==> src/rtl/alu_share_ctrl_if.sv <==
// Requester / shared-ALU / response bundle for alu_share_ctrl.
// The slave modport is the controller side; master is the side that issues
// requests, provides the combinational ALU result and accepts responses.
interface alu_share_ctrl_if #(
    parameter int N       = 8,
    parameter int NUM_REQ = 4,
    parameter int IDW     = 2
);
    logic [NUM_REQ-1:0]   req_valid;
    logic [NUM_REQ-1:0]   req_ready;
    logic [3*NUM_REQ-1:0] req_op;
    logic [N*NUM_REQ-1:0] req_a;
    logic [N*NUM_REQ-1:0] req_b;
    logic [2:0]           alu_op;
    logic [N-1:0]         alu_a;
    logic [N-1:0]         alu_b;
    logic [N-1:0]         alu_result;
    logic                 resp_valid;
    logic                 resp_ready;
    logic [N-1:0]         resp_data;
    logic [IDW-1:0]       resp_id;
    logic                 busy;

    modport slave (
        input  req_valid, req_op, req_a, req_b, alu_result, resp_ready,
        output req_ready, alu_op, alu_a, alu_b, resp_valid, resp_data, resp_id, busy
    );

    modport master (
        output req_valid, req_op, req_a, req_b, alu_result, resp_ready,
        input  req_ready, alu_op, alu_a, alu_b, resp_valid, resp_data, resp_id, busy
    );
endinterface

==> src/rtl/alu_share_ctrl.sv <==
// Round-robin sharing of one combinational ALU among NUM_REQ requesters.
// IDLE picks a winner, EXEC drives the ALU and captures its result, RESP holds
// the tagged result until accepted.
// Optional macro ALU_SHARE_CTRL_PERF_EN adds op_count / stall_count outputs.
module alu_share_ctrl #(
    parameter int N       = 8,
    parameter int NUM_REQ = 4,
    parameter int IDW     = 2
) (
    input  logic clk,
    input  logic rst_n,
    alu_share_ctrl_if.slave bus
`ifdef ALU_SHARE_CTRL_PERF_EN
    ,
    output logic [15:0] op_count,
    output logic [15:0] stall_count
`endif
);
    typedef enum logic [1:0] {IDLE, EXEC, RESP} state_t;

    state_t             state;
    logic [IDW-1:0]     rr;
    logic [IDW-1:0]     w_r;
    logic [IDW-1:0]     win;
    logic               found;
    logic [IDW:0]       idx;
    logic [NUM_REQ-1:0] ready;
    logic               accept;
    logic               resp_hs;

    // Winner search: walk offsets high to low so the smallest offset from rr wins.
    always_comb begin
        win   = '0;
        found = 1'b0;
        idx   = '0;
        for (int k = NUM_REQ - 1; k >= 0; k--) begin
            idx = {1'b0, rr} + (IDW+1)'(k);
            if (idx >= (IDW+1)'(NUM_REQ))
                idx = idx - (IDW+1)'(NUM_REQ);
            if (bus.req_valid[idx[IDW-1:0]]) begin
                win   = idx[IDW-1:0];
                found = 1'b1;
            end
        end
    end

    // Grant only the winner, and only while idle.
    always_comb begin
        ready = '0;
        if (state == IDLE && found)
            ready[win] = 1'b1;
    end

    assign bus.req_ready = ready;
    assign accept        = (state == IDLE) && found;
    assign resp_hs       = (state == RESP) && bus.resp_ready;

    // Sequencer: ALU operand registers double as the alu_* outputs, so they
    // only change on a grant and hold their last values while idle.
    always_ff @(posedge clk or negedge rst_n) begin
        if (!rst_n) begin
            state          <= IDLE;
            rr             <= '0;
            w_r            <= '0;
            bus.alu_op     <= '0;
            bus.alu_a      <= '0;
            bus.alu_b      <= '0;
            bus.resp_valid <= 1'b0;
            bus.resp_data  <= '0;
            bus.resp_id    <= '0;
            bus.busy       <= 1'b0;
        end else begin
            case (state)
                IDLE: if (accept) begin
                    bus.alu_op <= bus.req_op[int'(win)*3 +: 3];
                    bus.alu_a  <= bus.req_a[int'(win)*N +: N];
                    bus.alu_b  <= bus.req_b[int'(win)*N +: N];
                    w_r        <= win;
                    bus.busy   <= 1'b1;
                    state      <= EXEC;
                end
                EXEC: begin
                    bus.resp_data  <= bus.alu_result;
                    bus.resp_id    <= w_r;
                    bus.resp_valid <= 1'b1;
                    state          <= RESP;
                end
                RESP: if (bus.resp_ready) begin
                    bus.resp_valid <= 1'b0;
                    bus.busy       <= 1'b0;
                    rr             <= (w_r == IDW'(NUM_REQ - 1)) ? '0 : w_r + 1'b1;
                    state          <= IDLE;
                end
                default: state <= IDLE;
            endcase
        end
    end

`ifdef ALU_SHARE_CTRL_PERF_EN
    // Saturating counters for completed responses and back-pressured cycles.
    always_ff @(posedge clk or negedge rst_n) begin
        if (!rst_n) begin
            op_count    <= '0;
            stall_count <= '0;
        end else begin
            if (resp_hs && op_count != 16'hFFFF)
                op_count <= op_count + 16'd1;
            if (state == RESP && !bus.resp_ready && stall_count != 16'hFFFF)
                stall_count <= stall_count + 16'd1;
        end
    end
`endif
endmodule

==> src/flat_wrapper.sv <==
// flat-port wrapper written by rule: the top's interface ports become plain ports
module alu_share_ctrl_flat 
#(
    parameter int N       = 8,
    parameter int NUM_REQ = 4,
    parameter int IDW     = 2
)
  (clk, rst_n, bus_req_valid, bus_req_op, bus_req_a, bus_req_b, bus_alu_result, bus_resp_ready, bus_req_ready, bus_alu_op, bus_alu_a, bus_alu_b, bus_resp_valid, bus_resp_data, bus_resp_id, bus_busy);
  alu_share_ctrl_if #(.N(N), .NUM_REQ(NUM_REQ), .IDW(IDW)) bus_i ();
  input  logic clk;
  input  logic rst_n;
  input wire logic [$bits(bus_i.req_valid)-1:0] bus_req_valid;
  input wire logic [$bits(bus_i.req_op)-1:0] bus_req_op;
  input wire logic [$bits(bus_i.req_a)-1:0] bus_req_a;
  input wire logic [$bits(bus_i.req_b)-1:0] bus_req_b;
  input wire logic [$bits(bus_i.alu_result)-1:0] bus_alu_result;
  input wire logic [$bits(bus_i.resp_ready)-1:0] bus_resp_ready;
  output wire logic [$bits(bus_i.req_ready)-1:0] bus_req_ready;
  output wire logic [$bits(bus_i.alu_op)-1:0] bus_alu_op;
  output wire logic [$bits(bus_i.alu_a)-1:0] bus_alu_a;
  output wire logic [$bits(bus_i.alu_b)-1:0] bus_alu_b;
  output wire logic [$bits(bus_i.resp_valid)-1:0] bus_resp_valid;
  output wire logic [$bits(bus_i.resp_data)-1:0] bus_resp_data;
  output wire logic [$bits(bus_i.resp_id)-1:0] bus_resp_id;
  output wire logic [$bits(bus_i.busy)-1:0] bus_busy;
  assign bus_i.req_valid = bus_req_valid;
  assign bus_i.req_op = bus_req_op;
  assign bus_i.req_a = bus_req_a;
  assign bus_i.req_b = bus_req_b;
  assign bus_i.alu_result = bus_alu_result;
  assign bus_i.resp_ready = bus_resp_ready;
  assign bus_req_ready = bus_i.req_ready;
  assign bus_alu_op = bus_i.alu_op;
  assign bus_alu_a = bus_i.alu_a;
  assign bus_alu_b = bus_i.alu_b;
  assign bus_resp_valid = bus_i.resp_valid;
  assign bus_resp_data = bus_i.resp_data;
  assign bus_resp_id = bus_i.resp_id;
  assign bus_busy = bus_i.busy;
  alu_share_ctrl #(.N(N), .NUM_REQ(NUM_REQ), .IDW(IDW)) u_core (.clk(clk), .rst_n(rst_n), .bus(bus_i));
endmodule
==> config.mk <==
export PLATFORM = asap7
export DESIGN_NAME = alu_share_ctrl_flat
export DESIGN_NICKNAME = d
export VERILOG_FILES = /design/src/rtl/alu_share_ctrl_if.sv /design/src/rtl/alu_share_ctrl.sv /design/src/flat_wrapper.sv
export SDC_FILE = /design/constraint.sdc
export NUM_CORES = 1
export LEC_CHECK = 0
export BUFFER_PORTS_ARGS = -buffer_cell BUFx4_ASAP7_75t_R
export CORE_MARGIN = 1
export CORE_UTILIZATION = 48
export CORNER = WC
export CTS_CLUSTER_SIZE = 14
export DETAILED_ROUTE_END_ITERATION = 10
export PLACE_DENSITY = 0.92
export SYNTH_ARGS = -nofsm -noshare
export SYNTH_HDL_FRONTEND = slang
export SYNTH_SLANG_ARGS = --single-unit
==> constraint.sdc <==
# times in ps, capacitances in fF
create_clock -name clk -period 550 [get_ports clk]
set_input_delay 27.5 -clock clk [delete_from_list [all_inputs] [get_ports clk]]
set_output_delay 27.5 -clock clk [all_outputs]
set_load 5 [all_outputs]
# --- Word-level counts from Yosys, hierarchy flattened ---
# Index checks and enable logic that the tools add are counted.
# Widths: inputs -> output; s select.
classes:
  div: 0
  mux: 31
  n_mul: 1
  n_lt_le_gt_ge: 10
  n_reduce_logical: 10
  shifts: 3
  addsub: 8
  bitwise: 0
  eq_ne: 5
ops:
  columns: ["cell", "count"]
  rows:
  - ["$shiftx 32x6->8", 2]
  - ["$shiftx 12x32->3", 1]
  - ["$mux 2", 11]
  - ["$lt 2x3->1 const B", 5]
  - ["$mux 1", 11]
  - ["$ge 3x3->1 const B", 3]
  - ["$bmux 1 s2", 4]
  - ["$reduce_and 2->1", 4]
  - ["$sub 2x1->2 const B", 4]
  - ["$add 2x2->3 const B", 2]
  - ["$pmux 2 s3", 1]
  - ["$eq 2x2->1 const B", 2]
  - ["$mul 2x2->4 const B", 1]
  - ["$mux 4", 1]
  - ["$pmux 1 s2", 2]
  - ["$reduce_bool 2->1", 2]
  - ["$add 2x1->3 const B", 1]
  - ["$ge 2x3->1 const B", 1]
  - ["$reduce_and 3->1", 1]
  - ["$add 2x1->2 const B", 1]
  - ["$demux 1 s2", 1]
  - ["$eq 2x1->1 const B", 1]
  - ["$ge 2x1->1 const B", 1]
  - ["$logic_and 1x1->1", 2]
  - ["3 further kinds", 3]
totals:
  rom_bits: 0
  ramBits: 0
  mem_count: 0
  output_inout_bits: 35
  register_bits: 37
  word_cells: 78
  in_bits: 91
  latch_bits: 0

# --- Depth between registers and ports, before layout ---
# Gate-level depths: netlist of the first run.
depth:
  ltp_word: 14
  ltp_mapped: 8
  mapped_depth_nobuf: 6

# --- Least setup slack after synthesis of the first run ---
# OpenSTA, ideal clock, no wires.
synth_timing:
  path_kind: "register to register"
  from: "register u_core.rr[1]"
  to: "register u_core.bus.alu_b[5] (netlist name)"
  n_path_buf: 2
  setup_slack_ps: 124.4
  synth_period_minus_slack_ps: 425.6
  setup_ps: 35.8
  t_required_ps: 514.2
  arrival_ps: 389.8
  path_stages_with_launch: 9
  path_cell_list: "DFFASRHQNx1 > AND2x2 > AO21x1 > AOI221x1 > BUFx3 > BUFx3 > AND2x2 > AO21x1 > AO221x1"
synth_between:
  elab_chain_len: 11
  elab_cells_between_ends: 34
  classes_between: "add/sub: 7; order compare: 4; shift: 1; mux: 20; reduce/logical: 2"
synth_lines:
  columns: ["item", "line_no", "rtl"]
  rows:
  - ["from (decl)", "alu_share_ctrl.sv:22", "logic [IDW-1:0] rr;"]
  - ["from (signal assigned)", "alu_share_ctrl.sv:91", "rr <= (w_r == IDW'(NUM_REQ - 1)) ? '0 : w_r + 1'b1;"]
  - ["parallel branches: the longest is 11 deep, another holds $add 2x2->3", null, null]
# Several ways; the timed one is not identified. The select of a mux whose other input is x is not followed.
# A chain may end at the register's enable or synchronous reset.

# --- Worst setup path in the final report of the first run ---
layout_timing:
  from: "register u_core.rr[1]"
  to: "output bus_req_ready[1]"
layout_between:
  elab_chain_len: 14
  elab_cells_between_ends: 38
  classes_between: "add/sub: 7; order compare: 6; mux: 23; reduce/logical: 2"
layout_lines:
  columns: ["item", "line_no", "rtl"]
  rows:
  - ["$add 2x2->3", "alu_share_ctrl.sv:37", "idx = {1'b0, rr} + (IDW+1)'(k);"]
  - ["$ge 3x3->1 or $sub 2x1->2 (tied branches)", "alu_share_ctrl.sv:38, alu_share_ctrl.sv:39", null]
  - ["$mux 2", "alu_share_ctrl.sv:38", "if (idx >= (IDW+1)'(NUM_REQ))"]
  - ["$bmux 1 s2", "alu_share_ctrl.sv:40", "if (bus.req_valid[idx[IDW-1:0]]) begin"]
  - ["$mux 1 (implied by the code)", "alu_share_ctrl.sv:40", null]
  - ["$mux 2 (4 in series)", "alu_share_ctrl.sv:40", null]
  - ["$lt 2x3->1 (implied by the code) or $ge 2x1->1 (tied branches)", "alu_share_ctrl.sv:51", "ready[win] = 1'b1;"]
  - ["$logic_and 1x1->1 (implied by the code)", "alu_share_ctrl.sv:51", null]
  - ["$mux 1 (implied by the code)", "alu_share_ctrl.sv:51", null]
  - ["$demux 1 s2", "alu_share_ctrl.sv:51", null]
  - ["$mux 4 (*)", "alu_share_ctrl.sv:50", "if (state == IDLE && found)"]
  - ["to (decl)", "flat_wrapper.sv:18", "output wire logic [$bits(bus_i.req_ready)-1:0] bus_req_ready;"]
# Mark *: on every way between the ends. The rest lies on a longest branch, timed or not. The select of a mux whose other input is x is not followed.

==> flow_summary.yaml, run 1 <==
route:
  wl_per_cell_um: 1.84
  wl_m3_um: 432
  drcViolationCount: 0
  dr_wl_m4_um: 115
  vias_per_cell: 6.37
  wl_m2_um: 291
  first_pass_iters: 3
  drtAntennaViolNets: 0
  drt_wl_total_um: 919
  vias: 3184
  drt_iter0_drc: 75
floorplan:
  coreArea_um2: 67.8
  start_util: 0.501
  die_area_um2: 108
  dieWidth_um: 10.4
  rows: 30
  ios: 126
  fp.dieH_um: 10.4
yosys:
  yosysTopAreaCell: "DFFASRHQNx1"
  synth_adder_area_share: 0
  ys_ff_latch: 37
  synth_compound_area_frac: 0.239
  ys_types: 26
  synth_top_area_share: 0.413
  yosysWarnings: 1
  yosys.area_share.simple: 0.246
  synth_comb_area_leader: "simple AND/OR/NAND/NOR gates"
  synthCells: 266
  synth_seq_area_share: 0.413
  syn_area_um2: 34.0
  yosys-top-cells-area: "DFFASRHQNx1 41%, AND2x2 14%, AO21x1 11%"
  avgSynthCellArea_um2: 0.128
  synthXorXnorAreaFrac: 0.00472
placed_design:
  dp_hpwl_um: 711
  portBuffers: 125
  gp_congestion: 0.549
  place_area_um2: 49.1
  placed_cells: 475
cells_and_area:
  fin_nets: 530
  syn_to_final_growth_pct: 50.2
  final_cell_mix: "125 x BUFx4, 55 x AND2x2, 42 x AO21x1"
  fin_area_um2: 51.0
  num_antenna_cells: 0
  fin_cells: 500
  nFillCells: 345
  final_common_cell: "BUFx4"
  drive_gt1_frac: 0.518
timing:
  setup_viol: 0
  hold_viol: 0
  max_slew_margin: 0.219
  tns_ps: 0
  max_freq_mhz: 1910
  clock_skew_ps: 9.90
  maxSlewViolCount: 0
  finalCritPeriodShare: 0.953
  max_slew.worst_pin.slew_ps: 250
  grt_setup_unrepaired: "false"
  min_period_ps: 524
pwr:
  p_leak_nw: 574
  ir_drop_mv: 3.32
  powerDensity_mw_per_mm2: 9090
global_routing:
  grt_overflow: 0
  grt_pass1_wl_um: 1410
  grt_max_degree: 38
  grt_pass1_vias: 2977
  groute.usage.overall: 0.102
clock_network:
  cts-root-buf: "BUFx2"
  cts_tree: "done"
  clkLatencyLatePin_ps: 80
  clk_pin_slew_worst_paths_ps: 59
  cts_max_level: 2
  clock-sinks: 37
  cts_buffers: 5
  max-clock-path-buffers: 2
critical_path:
  cp.arrival_ps: 497
  start_kind: "flop"
  worstReg2RegEnd: "u_core.bus.alu_b[5]"
  critPathLaunch: "u_core.rr[1]"
  crit_fanout: 21
  r2r_start: "u_core.rr[1]"
  end_kind: "primary output"
  crit_path_end: "bus_req_ready[1]"
  required_ps: 523
  reg2reg_slack_ps: 58
  crit_type: "reg2out"
  r2r_cells: 8
outcome:
  status: "complete, no violations"
worst_hold_path:
  min_path_cells: 3
  hp-class: "in2reg"
job:
  maxCapViolCount: 0
registers in the layout, indices dropped and copies added (netlist names):
| name | cells |
|---|---|
| u_core.bus.alu_b | 8 |
| u_core.bus.alu_a | 8 |
| u_core.state | 2 |
| u_core.bus.busy | 1 |
| u_core.bus.resp_id | 2 |
| u_core.bus.resp_valid | 1 |
| u_core.bus.alu_op | 3 |
| u_core.rr | 2 |
| u_core.w_r | 2 |
| u_core.bus.resp_data | 8 |
cells by family (layout without fill, tap and decap cells):
| family | Yosys count | count (layout) |
|---|---|---|
| compound gates | 77 | 77 |
| flops | 37 | 37 |
| buf+inv | 56 | 194 |
| simple gates | 94 | 94 |
| other cells | 1 | 37 |
| xor+xnor | 1 | 1 |
cells in the mapped netlist:
| cell | number |
|---|---|
| AND2x2 | 55 |
| AND3x1 | 19 |
| AND3x2 | 1 |
| AND4x1 | 3 |
| AO21x1 | 42 |
| AO221x1 | 15 |
| AO32x1 | 2 |
| AOI21x1 | 2 |
| AOI221x1 | 1 |
| BUFx2 | 11 |
| BUFx3 | 4 |
| BUFx4f | 1 |
| BUFx6f | 2 |
| DFFASRHQNx1 | 37 |
| INVx1 | 37 |
| INVx2 | 1 |
| NAND2x1 | 6 |
| NAND3x1 | 1 |
| NOR2x1 | 2 |
| OA211x2 | 3 |
| OA21x2 | 10 |
| OAI21x1 | 2 |
| OR3x1 | 6 |
| OR4x1 | 1 |
| TIEHIx1 | 1 |
| XNOR2x2 | 1 |
worst min-delay path by stage:
stage          slack (ps)            from                      end
4_1_cts                 2  bus_resp_ready          u_core.state[1]
5_1_grt                 8   bus_req_a[16]      u_core.bus.alu_a[0]
2_1_floorplan        -0.7           rst_n      u_core.bus.alu_a[0]
3_5_place_dp           64           rst_n  u_core.bus.resp_data[5]
6_report               14   bus_req_b[22]      u_core.bus.alu_b[6]
3_3_place_gp           63           rst_n  u_core.bus.resp_data[2]
metal layers:
layer  global-route usage  share of wire  up-vias
M1                      -              -     1200
M2                  0.211           0.32     1618
M3                  0.204           0.47      277
M4                 0.0340           0.13       85
M5                 0.0492          0.086        2
M6                      0              0        2
M7                      0              0        -
what timing repair did:
item,4_1_cts,5_1_grt
resized for setup,0,1
hold endpoints to repair,46,1
setup endpoints to repair,0,3
setup buffers,0,5
hold buffers,11,1
report_power, final:
part           internal [mW]  switching (mW)  total [mW]
clock                 0.0135          0.0215      0.0349
combinational          0.149           0.158       0.307
sequential             0.107          0.0141       0.121
cell type report:
cell class / count / area, um2 / area share
Inverter: 38 / 1.68 / 0.0329
Clock buffer: 6 / 0.539 / 0.0106
Tie cell: 37 / 1.62 / 0.0317
Clock inverter: 2 / 0.160 / 0.00314
Multi-Input combinational cell: 172 / 16.7 / 0.327
Sequential cell: 37 / 14.0 / 0.275
Tap cell: 60 / 1.75 / 0.0343
Timing Repair Buffer: 148 / 14.6 / 0.286
through the flow:
step / hold WS [ps] / worst slack, ps / total power, mW / util
3_3_place_gp: 63.1 / 82.2 / 0.420 / 0.724
4_1_cts: 1.67 / 5.46 / 0.460 / 0.746
5_1_grt: 7.73 / 5.80 / 0.479 / 0.752
6_report: 13.6 / 26.0 / 0.464 / 0.752
2_1_floorplan: -0.748 / 124 / 0.350 / -
3_5_place_dp: 63.8 / 71.0 / 0.424 / 0.724
worst max-delay path, cell delays in order (launching register included):
cell and delay [ps]:
DFFASRHQNx1 123, AND2x2 48, AO21x1 38, AOI221x1 62, BUFx6f 60, AND3x1 41
BUFx4 44
No activity file was read; power rests on OpenSTA's default activity.
==> inputs of run 2 (changes only) <==
Settings changed: CORE_UTILIZATION 48 to 44, PLACE_DENSITY 0.92 to 0.89.
Clock period 550 ps to 450 ps, I/O delays scaled along.
==> flow_summary.yaml, run 2 (synthesis results as in run 1) <==
critical_path:
  crit_type: "reg2out"
  crit_fanout: 4
  end_kind: "primary output"
  crit_slowest_cell: "DFFASRHQNx1"
  crit_chain: "INVx1, AO21x1, AO221x1, BUFx6f, AND3x2, BUFx6f"
  crit_top_cell: "BUFx6f"
  worst-path-buf-inv: 3
  start_kind: "flop"
  cpPeakStageDelay_ps: 109
  required_ps: 428
  cp.arrival_ps: 425
  crit_family: "flip-flops"
route:
  wl_per_cell_um: 1.79
  drtAntennaViolNets: 0
  drt_iter0_drc: 118
  drt_wl_total_um: 915
  vias_per_cell: 6.18
  first_pass_iters: 4
  vias: 3163
  drcViolationCount: 0
pwr:
  ir_drop_mv: 2.95
  p_total_uw: 579
  p_leak_nw: 593
  powerDensity_mw_per_mm2: 11100
timing:
  grt_setup_unrepaired: "true"
  min_period_ps: 448
  tns_ps: 0
  setup_viol: 0
  clock_skew_ps: 8.55
  finalCritPeriodShare: 0.995
  max_slew_margin: 0.219
  hold_viol: 0
  maxSlewViolCount: 0
  max_slew.worst_pin.slew_ps: 250
  max_freq_mhz: 2230
cells_and_area:
  final_common_cell: "BUFx4"
  fin_area_um2: 52.0
  final_cell_mix: "121 x BUFx4, 55 x AND2x2, 42 x AO21x1"
  drive_gt1_frac: 0.527
  syn_to_final_growth_pct: 53.0
  num_antenna_cells: 0
  nFillCells: 420
  fin_nets: 538
  reg_top3: "u_core.bus.alu_a x8, u_core.bus.alu_b x8, u_core.bus.resp_data x8"
clock_network:
  clk_pin_slew_worst_paths_ps: 54
  cts_buffers: 5
  cts_tree: "done"
  clkLatencyLatePin_ps: 78
  clock-sinks: 37
  cts-root-buf: "BUFx2"
  cts_max_level: 2
  max-clock-path-buffers: 2
global_routing:
  grt_max_degree: 38
  grt_pass1_wl_um: 1440
  grt_pass1_vias: 3213
  groute.usage.overall: 0.0975
  grtUsagem4: 0.0271
  grt_overflow: 0
  use_m3: 0.200
  busiest_layer: "M2"
  grtUsagem2: 0.208
floorplan:
  dieWidth_um: 10.8
  coreArea_um2: 75.6
  ios: 126
  rows: 32
  start_util: 0.449
  die_area_um2: 116
  fp.dieH_um: 10.8
placed_design:
  dp_hpwl_um: 703
  gp_congestion: 0.535
  portBuffers: 125
  place_area_um2: 49.4
job:
  maxCapViolCount: 0
worst_hold_path:
  hp-class: "in2reg"
outcome:
  status: "complete, no violations"
==> run 2: timing repair <==
action | in CTS | in global routing
resized for setup | 9 | 5
setup endpoints to repair | 4 | 15
pin swaps | 1 | 4
hold endpoints to repair | 46 | 0
hold buffers | 12 | 0
setup buffers | 6 | 2
gates cloned | 2 | 0
==> run 2: final cells by class <==
class	instances	area [um2]	area share
multi-input cells	172	16.7	0.321
repair buffers	156	15.4	0.297
flip-flops and latches	37	14.0	0.270
well taps	64	1.87	0.0359
inverters	38	1.68	0.0322
tie cells	37	1.62	0.0311
clock buffers	7	0.612	0.0118
clock inverters	1	0.0729	0.00140
==> run 2: where the power goes <==
part	total [mW]	switching, mW	internal, mW
registers	0.147	0.0154	0.131
clock network	0.0415	0.0243	0.0171
logic	0.391	0.199	0.192
==> run 2: worst reg2reg max path, stage by stage (launching register included) <==
cell	delay, ps
DFFASRHQNx1	109
AND2x2	43
AO21x1	38
AO221x1	54
BUFx2	39
BUFx4f	38
AND2x2	37
OA21x2	35
AO221x1	46
==> run 2: worst paths after layout <==
path                                  from                    end  slack [ps]  cells past startpoint
setup / recovery              u_core.rr[1]       bus_req_ready[2]           2                      6
hold / removal               bus_req_a[16]    u_core.bus.alu_a[0]          12                      3
setup reg to reg              u_core.rr[1]    u_core.bus.alu_b[2]           7                      8
hold reg to reg            u_core.bus.busy        u_core.bus.busy          84                      1
max in group asynchronous            rst_n  u_core.bus.resp_valid         349                      3
min in group asynchronous            rst_n    u_core.bus.alu_a[1]          44                      3
==> run 2: stage by stage <==
step                      setup slack (ps)  std cells   util  hold WS [ps]
after floorplan                       24.4        302      -         -5.75
after global routing                 -12.6        512  0.688          8.73
after global placement                32.9        482  0.654          57.0
final                                 2.27        512  0.688          12.1
after CTS                            -3.13        510  0.684          11.1
after detailed placement              27.3        482  0.654          57.7
==> run 2: layer usage <==
metal	wire length [um]	share of wire	vias up
M5	79	0.086	0
M4	133	0.15	82
M6	0	0	0
M3	433	0.47	268
M2	269	0.29	1597
M1	-	-	1216
M7	0	0	-
==> inputs of run 3 (changes only) <==
Settings changed: CORE_UTILIZATION 44 to 40, PLACE_DENSITY 0.89 to 0.83.
==> flow_summary.yaml, run 3 (synthesis results as in run 1) <==
critical_path:
  crit_chain: "AND2x2, AO21x1, AO221x1, BUFx6f, AND3x4, BUFx6f"
  start_kind: "flop"
  worst-path-buf-inv: 2
  required_ps: 428
  crit_type: "reg2out"
  crit_family: "flip-flops"
  end_kind: "primary output"
  crit_fanout: 5
  cpPeakStageDelay_ps: 108
  cp.arrival_ps: 424
  crit_slowest_cell: "DFFASRHQNx1"
  crit_top_cell: "BUFx6f"
  reg2reg_slack_ps: 9
route:
  first_pass_iters: 4
  drt_iter0_drc: 115
  wl_per_cell_um: 1.80
  vias_per_cell: 6.19
  drtAntennaViolNets: 0
  vias: 3181
  drcViolationCount: 0
  drt_wl_total_um: 926
floorplan:
  dieWidth_um: 11.2
  ios: 126
  fp.dieH_um: 11.2
  rows: 33
  coreArea_um2: 81.8
  start_util: 0.415
  die_area_um2: 126
worst_hold_path:
  hp-class: "in2reg"
cells_and_area:
  final_common_cell: "BUFx4"
  drive_gt1_frac: 0.527
  reg_top3: "u_core.bus.alu_a x8, u_core.bus.alu_b x8, u_core.bus.resp_data x8"
  final_cell_mix: "121 x BUFx4, 55 x AND2x2, 42 x AO21x1"
  fin_area_um2: 52.4
  syn_to_final_growth_pct: 54.3
  fin_nets: 538
  num_antenna_cells: 0
  nFillCells: 451
  utilization: 0.641
global_routing:
  grt_overflow: 0
  grt_pass1_wl_um: 1430
  grt_pass1_vias: 3134
  groute.usage.overall: 0.0894
  grt_max_degree: 38
timing:
  hold_viol: 0
  grt_setup_unrepaired: "true"
  clock_skew_ps: 7.27
  finalCritPeriodShare: 0.992
  max_slew_margin: 0.191
  max_freq_mhz: 2240
  maxSlewViolCount: 0
  min_period_ps: 446
  setup_viol: 0
  max_slew.worst_pin.slew_ps: 259
  tns_ps: 0
clock_network:
  clock-sinks: 37
  cts_tree: "done"
  clkLatencyLatePin_ps: 78
  cts_buffers: 5
  clk_pin_slew_worst_paths_ps: 51
  cts_max_level: 2
  max-clock-path-buffers: 2
  cts-root-buf: "BUFx2"
pwr:
  p_total_uw: 591
  p_leak_nw: 602
  powerDensity_mw_per_mm2: 11300
  ir_drop_mv: 2.94
job:
  maxCapViolCount: 0
placed_design:
  dp_hpwl_um: 705
  gp_congestion: 0.540
  place_area_um2: 49.5
  portBuffers: 125
outcome:
  status: "complete, no violations"
==> run 3: path summary, 6_finish.rpt <==
check	from	depth (start not counted)	endpoint
min	bus_req_b[20]	3	u_core.bus.alu_b[4]
min reg2reg	u_core.bus.busy	1	u_core.bus.busy
max in group asynchronous	rst_n	3	u_core.bus.resp_data[2]
max	u_core.rr[1]	6	bus_req_ready[2]
max reg2reg	u_core.rr[1]	8	u_core.bus.alu_a[4]
min in group asynchronous	rst_n	3	u_core.bus.alu_b[4]
==> run 3: through the flow <==
step                      std cells  setup slack [ps]  hold slack, ps
after floorplan                 302              24.4           -5.75
after global placement          485              35.5            58.4
after detailed placement        485              26.6            58.1
after CTS                       513              1.87            10.1
after global routing            514             -11.4            8.01
final                           514              3.55            12.1
==> run 3: area by class of cell <==
| class | count | area, um2 | share of cell area |
|---|---|---|---|
| multi-input cells | 172 | 16.8 | 0.320 |
| repair buffers | 156 | 15.5 | 0.295 |
| flip-flops and latches | 37 | 14.0 | 0.268 |
| well taps | 66 | 1.92 | 0.0367 |
| inverters | 38 | 1.68 | 0.0320 |
| tie cells | 37 | 1.62 | 0.0309 |
| clock buffers | 8 | 0.919 | 0.0175 |
==> run 3: what timing repair did <==
item | CTS | global route
endpoints found under the setup margin | 4 | 18
hold buffers | 12 | 0
hold endpoints to repair | 46 | 0
setup buffers | 6 | 2
resized for setup | 7 | 10
pin swaps | 3 | 5
cloned | 2 | 0
==> run 3: metal layers <==
metal | global-route usage | vias to the layer above | routed length (um)
M7 | 0 | - | 0
M6 | 0 | 0 | 0
M5 | 0.0459 | 0 | 85
M4 | 0.0326 | 80 | 124
M3 | 0.172 | 270 | 420
M2 | 0.190 | 1615 | 297
M1 | - | 1216 | -
==> run 3: where the power goes <==
| part | internal (mW) | leakage, nW | total [mW] | switching, mW |
|---|---|---|---|---|
| clock | 0.0278 | 15.6 | 0.0522 | 0.0244 |
| combinational | 0.193 | 499 | 0.392 | 0.199 |
| sequential | 0.131 | 87.5 | 0.146 | 0.0152 |
| total | 0.352 | 602 | 0.591 | 0.238 |
==> run 3: worst register-to-register path: cells and delay by family, from the launching register on <==
family                 cells  stage delay [ps]
DFF                        1              108
and+or+nand+nor            2               73
AOI/OAI and AO/OA          3              119
buffers and inverters      3              121
